===== src/rtl/sync_fifo.sv =====
// Single-clock FIFO with registered read data, occupancy count, threshold flags
// and one-cycle overflow/underflow pulses for rejected requests.
module sync_fifo #(
    parameter int DATA_WIDTH    = 8,
    parameter int FIFO_DEPTH    = 8,
    parameter int PTR_WIDTH     = 3,
    parameter int AFULL_THRESH  = 6,
    parameter int AEMPTY_THRESH = 2
) (
    input  logic                  clk,
    input  logic                  rst,
    input  logic                  w_en,
    input  logic [DATA_WIDTH-1:0] wr_data,
    input  logic                  r_en,
    output logic                  rd_valid,
    output logic [DATA_WIDTH-1:0] rd_data,
    output logic                  full,
    output logic                  empty,
    output logic                  almost_full,
    output logic                  almost_empty,
    output logic [PTR_WIDTH:0]    count,
    output logic                  overflow,
    output logic                  underflow
);
    localparam int CNT_W = PTR_WIDTH + 1;

    logic [DATA_WIDTH-1:0] mem_q [FIFO_DEPTH];

    logic [PTR_WIDTH-1:0]  wr_ptr_q, wr_ptr_d;
    logic [PTR_WIDTH-1:0]  rd_ptr_q, rd_ptr_d;
    logic [CNT_W-1:0]      count_q, count_d;
    logic [DATA_WIDTH-1:0] rd_data_q, rd_data_d;
    logic                  rd_valid_q, rd_valid_d;
    logic                  overflow_q, overflow_d;
    logic                  underflow_q, underflow_d;
    logic                  wr_acc, rd_acc;

    // Status flags come straight from the registered count so they move with it.
    assign full         = (count_q == CNT_W'(FIFO_DEPTH));
    assign empty        = (count_q == '0);
    assign almost_full  = (count_q >= CNT_W'(AFULL_THRESH));
    assign almost_empty = (count_q <= CNT_W'(AEMPTY_THRESH));

    assign count     = count_q;
    assign rd_valid  = rd_valid_q;
    assign rd_data   = rd_data_q;
    assign overflow  = overflow_q;
    assign underflow = underflow_q;

    // A full FIFO still takes a write when a read frees a slot in the same cycle.
    assign rd_acc = r_en && !empty;
    assign wr_acc = w_en && (!full || rd_acc);

    always_comb begin
        // NOTE: every next-state signal gets a default first, so no path can infer a latch.
        wr_ptr_d    = wr_ptr_q;
        rd_ptr_d    = rd_ptr_q;
        count_d     = count_q;
        rd_data_d   = rd_data_q;
        rd_valid_d  = rd_acc;
        overflow_d  = w_en && !wr_acc;
        underflow_d = r_en && !rd_acc;

        if (rd_acc) begin
            rd_data_d = mem_q[rd_ptr_q];
            rd_ptr_d  = rd_ptr_q + PTR_WIDTH'(1);
        end
        if (wr_acc) begin
            wr_ptr_d = wr_ptr_q + PTR_WIDTH'(1);
        end

        case ({wr_acc, rd_acc})
            2'b10:   count_d = count_q + CNT_W'(1);
            2'b01:   count_d = count_q - CNT_W'(1);
            default: count_d = count_q;
        endcase
    end

    always_ff @(posedge clk) begin
        // NOTE: state registers use non-blocking assignments so every flop samples pre-edge values.
        if (rst) begin
            wr_ptr_q    <= '0;
            rd_ptr_q    <= '0;
            count_q     <= '0;
            rd_data_q   <= '0;
            rd_valid_q  <= 1'b0;
            overflow_q  <= 1'b0;
            underflow_q <= 1'b0;
        end else begin
            wr_ptr_q    <= wr_ptr_d;
            rd_ptr_q    <= rd_ptr_d;
            count_q     <= count_d;
            rd_data_q   <= rd_data_d;
            rd_valid_q  <= rd_valid_d;
            overflow_q  <= overflow_d;
            underflow_q <= underflow_d;
        end
    end

    // NOTE: the storage array is deliberately not reset; stale words are unreachable until rewritten.
    always_ff @(posedge clk) begin
        if (!rst && wr_acc) begin
            mem_q[wr_ptr_q] <= wr_data;
        end
    end

endmodule


===== config.mk =====
export PLATFORM = asap7
export DESIGN_NAME = sync_fifo
export DESIGN_NICKNAME = d
export VERILOG_FILES = /design/src/rtl/sync_fifo.sv
export SDC_FILE = /design/constraint.sdc
export NUM_CORES = 1
export LEC_CHECK = 0
export BUFFER_PORTS_ARGS = -buffer_cell BUFx2_ASAP7_75t_R
export CORE_MARGIN = 1
export CORE_UTILIZATION = 55
export CORNER = BC
export CTS_CLUSTER_DIAMETER = 40
export DETAILED_ROUTE_END_ITERATION = 12
export PLACE_DENSITY = 0.73
export SYNTH_ARGS = -nofsm -noshare
export SYNTH_HDL_FRONTEND = slang
export SYNTH_SLANG_ARGS = --single-unit

===== constraint.sdc =====
# times in ps, capacitances in fF
create_clock -name clk -period 470 [get_ports clk]
set_input_delay 23.5 -clock clk [delete_from_list [all_inputs] [get_ports clk]]
set_output_delay 23.5 -clock clk [all_outputs]
set_load 5 [all_outputs]

==> results.py, run 1 <==
metrics = {
    "yosys": {
        "yosysWarnings": 1,
        "synth_seq_cells": 85,
        "async_reset_ff_frac": 0,
        "synthFlopType": "DFFHQNx1",
        "syn_avg_cell_area_um2": 0.1211,
        "synth_top_area_cell": "DFFHQNx1",
        "syn_nets": 518,
        "synth_common_cells": "INVx1, DFFHQNx1, AND3x1",
        "synth.top_cell.area_share": 0.4051,
        "ys_seq_area_frac": 0.4051,
        "synth_cells": 505,
        "synth_most_common_cell": "INVx1",
        "synth_cell_types": 32,
        "synthTopCellsByArea": "DFFHQNx1, AND3x1, OA211x2, INVx1, NAND2x1",
        "synthesis.area_um2": 61.18,
    },
    "timing": {
        "fin_setup_tns_ps": 0,
        "tightest_slew_ps": 227.2,
        "hold_slack_ps": 3.293,
        "setup_slack_ps": 223.4,
        "min_period_ps": 246.6,
        "clock_skew_ps": 4.155,
        "rsz0062_at_grt": "no",
        "setup-violations-final": 0,
        "hold_viol_final": 0,
        "period_share": 0.5247,
        "maxSlewHeadroom": 0.2899,
        "maxSlewViolCount": 0,
        "fmax_ghz": 4.055,
    },
    "routing": {
        "wl_m2_um": 494,
        "wire_per_inst_um": 1.903,
        "route.m3.wl_um": 494,
        "drtIter0Drc": 129,
        "vias": 4083,
        "wl_m4_um": 113,
        "antenna_left": 0,
        "drc_errors": 0,
        "routed_wl_um": 1119,
        "dr.pass1.iters": 4,
        "vias_per_cell": 6.944,
    },
    "critical_path": {
        "critPathKind": "flip-flop to flip-flop",
        "start_kind": "flip-flop",
        "crit_fanout": 67,
        "cp.required_ps": 510,
        "cp.arrival_ps": 287,
        "worstSetupEndpointType": "flip-flop",
        "rr_worst_depth": 4,
    },
    "cts": {
        "cts.clk_slew.worst_paths_ps": 31,
        "clk_latency_ps": 49,
        "cts_made_buffers": 9,
        "cts_tree": "done",
        "cts.sinks": 85,
        "cts_setup_buffers": 0,
        "clk_path_buf_depth": 2,
        "cts-root-buf": "BUFx2",
        "htree_levels": 3,
    },
    "placement": {
        "post-place-ws_ps": 206.3,
        "dp.cells": 568,
        "gp_congestion": 0.5623,
        "io_buffers": 30,
        "hpwlAfterDp_um": 769,
    },
    "final_layout": {
        "layoutNonFillerInstCount": 588,
        "drive_gt1_frac": 0.2832,
        "syn_to_final_growth_pct": 4.957,
        "antenna_cells": 0,
        "finalNetCount": 520,
    },
    "die": {
        "die_w_um": 12.55,
        "start_util": 0.5692,
        "core-area_um2": 107.5,
        "rows": 38,
        "die_h_um": 12.55,
        "die_area_um2": 157.4,
        "ioPinCount": 31,
    },
    "global_routing": {
        "gr-usage-all-layers": 0.08823,
        "grt_pass1_wl_um": 1818,
        "grt_pass1_vias": 3658,
        "grt_max_degree": 68,
        "overflow": 0,
    },
    "outcome": {
        "outcome": "complete, no violations",
    },
    "flow_run": {
        "max_cap_violations": 0,
    },
    "pwr": {
        "leakagePower_uw": 0.04115,
        "p_per_area_nw_per_um2": 16110,
        "peakVddDrop_mv": 7.678,
    },
    "min_path": {
        "hp-class": "input pin to flip-flop",
        "min_path_cells": 3,
    },
}
## registers in the layout (all words and copies together), names as in the netlist
name and cells:
count 4, mem_q 64, rd_valid 1, underflow 1
rd_data 8, rd_ptr_q 3, wr_ptr_q 3, overflow 1
## path summary, 6_finish.rpt
check                                   end   startpoint  slack [ps]
worst min-delay path            mem_q[6][2]   wr_data[2]           3
worst min register to register  mem_q[7][2]  mem_q[7][2]          46
worst max register to register   rd_data[1]  rd_ptr_q[0]         223
worst max-delay path             rd_data[1]  rd_ptr_q[0]         223
## cells by family (layout without fill, tap and decap cells)
logic type / Yosys count / after routing / synth area share
adder cells (fa/ha/maj): 1 / 1 / 0.003337
XOR/XNOR: 4 / 4 / 0.01072
AO/OA/AOI/OAI: 122 / 122 / 0.2102
buffers and inverters: 132 / 139 / 0.1313
AND/OR/NAND/NOR: 161 / 161 / 0.2393
flip-flops: 85 / 85 / 0.4051
## cell usage in the layout (no fill, tap or decap), types with 2 or more instances in the layout
master	Yosys	layout
NOR2x1	11	11
AND5x1	2	2
XNOR2x2	3	3
AND3x1	71	71
NAND2x1	42	42
INVx1	88	88
DFFHQNx1	85	84
OR3x1	18	18
AO32x1	8	8
OAI21x1	2	2
OA211x2	40	40
AND4x1	3	3
AO21x2	35	35
AND2x2	6	6
BUFx12	0	3
BUFx2	25	43
BUFx24	0	2
AO21x1	33	33
OR2x2	2	2
AOI21x1	2	2
## worst max-delay path: stages (launching register included)
cell	delay, ps
DFFHQNx2	118
NAND2x1	36
OA211x2	26
OR3x1	14
AO32x1	18
## per-stage QoR
stage / utilization / total power [uW] / instance area (um2)
global placement: 0.5719 / 810.3 / 61.47
CTS: 0.5974 / 1035 / 64.21
detailed placement: 0.5719 / 812.9 / 61.47
floorplan: - / 773.3 / 61.18
global route: 0.5974 / 1065 / 64.21
finish: 0.5974 / 1034 / 64.21
## area by class of cell
class | instances | area, um2
Inverter | 89 | 3.907
Fill cell | 583 | 43.27
Clock inverter | 1 | 0.1021
Timing Repair Buffer | 34 | 2.479
Tap cell | 76 | 2.216
Clock buffer | 15 | 2.347
Sequential cell | 85 | 24.80
Multi-Input combinational cell | 288 | 28.36
## metal layers
layer | up-vias | part of all wire | GRT usage
M1 | 1671 | - | -
M2 | 2173 | 0.44 | 0.2306
M3 | 224 | 0.44 | 0.1569
M4 | 15 | 0.10 | 0.02156
M5 | 0 | 0.014 | 0.02430
M6 | 0 | 0 | 0
M7 | - | 0 | 0
## repair_timing
action                                 CTS  global route
endpoints found under the hold margin    3             0
hold buffers                             4             0
resized for setup                        0             0
## report_power, final
group	switching, uW	leakage [uW]	internal (uW)	total, uW
Combinational	162	0.0252	192	354
Clock	97.9	0.00216	133	231
Sequential	78.5	0.0138	372	450
No activity file was read; power rests on OpenSTA's default activity.
==> run 2, diff against run 1 <==
Settings changed: PLACE_DENSITY 0.73 to 0.76.
Clock period 470 ps to 200 ps, I/O delays scaled along.
==> run 2 against run 1 <==
Wire length grew 5.6%. Fmax up 28%. Clock skew decreased by 0.26 ps. First-iteration DRC count down 4.7%.
==> results.py, run 2 (same netlist as run 1, synthesis figures left out) <==
metrics = {
    "outcome": {
        "outcome": "complete, no violations",
    },
    "final_layout": {
        "syn_to_final_growth_pct": 11.94,
        "largest_reg_flops": 64,
        "finalNetCount": 574,
        "final_common_cell": "INVx1",
        "antenna_cells": 0,
        "num-fill-cells": 560,
        "top_register": "mem_q",
        "design_area_um2": 68.48,
        "drive_gt1_frac": 0.3569,
        "final_cell_mix": "INVx1, DFFHQNx1, AND3x1, BUFx2, NAND2x1",
    },
    "min_path": {
        "hp-class": "input pin to flip-flop",
    },
    "flow_run": {
        "max_cap_violations": 0,
    },
    "critical_path": {
        "critPathKind": "flip-flop to flip-flop",
        "crit_end": "count[2]",
        "r2r_setup_slack_ps": 8,
        "reg2reg_from": "count[2]",
        "rr_worst_depth": 7,
        "cp.arrival_ps": 245,
        "cp-startpoint": "count[2]",
        "worstSetupEndpointType": "flip-flop",
        "cp.required_ps": 253,
        "crit_fanout": 5,
        "start_kind": "flip-flop",
        "r2r_end": "count[2]",
    },
    "global_routing": {
        "grt_max_degree": 33,
        "grt_pass1_wl_um": 1936,
        "grt_pass1_vias": 4003,
        "overflow": 0,
        "gr-usage-all-layers": 0.09352,
    },
    "routing": {
        "vias": 4423,
        "dr.pass1.iters": 4,
        "route.m3.wl_um": 569,
        "antenna_left": 0,
        "drc_errors": 0,
        "vias_per_cell": 6.889,
        "wl_m2_um": 471,
        "drtIter0Drc": 123,
        "wire_per_inst_um": 1.841,
        "routed_wl_um": 1182,
        "wl_m4_um": 119,
    },
    "timing": {
        "hold_viol_final": 0,
        "period_share": 0.9612,
        "maxSlewViolCount": 0,
        "fmax_ghz": 5.202,
        "hold_slack_ps": 4.193,
        "min_period_ps": 192.2,
        "setup-violations-final": 0,
        "tightest_slew_ps": 73.72,
        "setup_slack_ps": 7.755,
        "clock_skew_ps": 3.893,
        "rsz0062_at_grt": "no",
        "maxSlewHeadroom": 0.7696,
    },
    "placement": {
        "io_buffers": 30,
        "post-place-ws_ps": 4.569,
        "place_area_um2": 64.18,
        "gp_congestion": 0.5542,
        "hpwlAfterDp_um": 819.8,
    },
    "cts": {
        "clk_latency_ps": 49,
        "cts_tree": "done",
        "htree_levels": 3,
        "cts-root-buf": "BUFx2",
        "cts.sinks": 85,
        "cts_made_buffers": 9,
        "clk_path_buf_depth": 2,
        "cts_setup_buffers": 0,
        "cts.clk_slew.worst_paths_ps": 30,
    },
    "pwr": {
        "total_power_uw": 2399,
        "peakVddDrop_mv": 15.73,
        "p_per_area_nw_per_um2": 35030,
        "leakagePower_uw": 0.04485,
    },
    "die": {
        "die_area_um2": 157.4,
        "die_w_um": 12.55,
        "core-area_um2": 107.5,
        "die_h_um": 12.55,
        "ioPinCount": 31,
        "start_util": 0.5692,
        "rows": 38,
    },
}
run 2: changes by cell type in the layout (fill, tap and decap cells not counted), sizes merged:
| cell | previous run | this run |
|---|---|---|
| CKINVDC | 0 | 1 |
| BUF | 49 | 102 |
run 2: what timing repair did:
item                                    CTS  global route
hold buffers                             25             3
endpoints found under the setup margin    0             2
endpoints found under the hold margin    72             6
gates resized for setup                   0             2
run 2: layout make-up:
cell class | instances | area [um2] | area share
tap | 76 | 2.216 | 0.03236
multi-input combinational | 288 | 28.37 | 0.4143
clock buffer | 14 | 1.837 | 0.02683
timing repair buffer | 88 | 6.911 | 0.1009
sequential | 85 | 24.82 | 0.3624
clock inverter | 2 | 0.3937 | 0.005748
inverter | 89 | 3.937 | 0.05748
run 2: critical path, stage by stage (launching register included):
cell	delay, ps
DFFHQNx1	51
NAND3x2	13
OA211x2	27
FAx1	17
INVx1	12
OR4x1	30
OA211x2	27
AO21x2	18
run 2: how the worst min path moves through the flow:
stage                    start     endpoint  slack [ps]  cells past startpoint
floorplan                 r_en    underflow           9                      1
global placement          r_en    underflow          27                      2
detailed placement        r_en    underflow          27                      2
CTS                 wr_data[4]  mem_q[7][4]         0.3                      4
global route              w_en     overflow           2                      4
finish                    w_en     overflow           4                      4
run 2: metrics by stage:
step                utilization  setup TNS [ps]  std cells
floorplan                     -          -12.98        505
global placement         0.5971               0        598
detailed placement       0.5971               0        598
CTS                      0.6348               0        639
global route             0.6371               0        642
finish                   0.6371               0        642
run 2: power by group:
| part | switching [uW] | internal [uW] |
|---|---|---|
| registers | 83.1 | 875 |
| logic | 494 | 481 |
| clock network | 234 | 232 |
run 2: metal layers:
metal  GRT usage  up-vias
M7             0        -
M6             0        0
M5       0.03044        2
M4       0.01958       15
M3        0.1838      268
M2        0.2219     2359
M1             -     1779
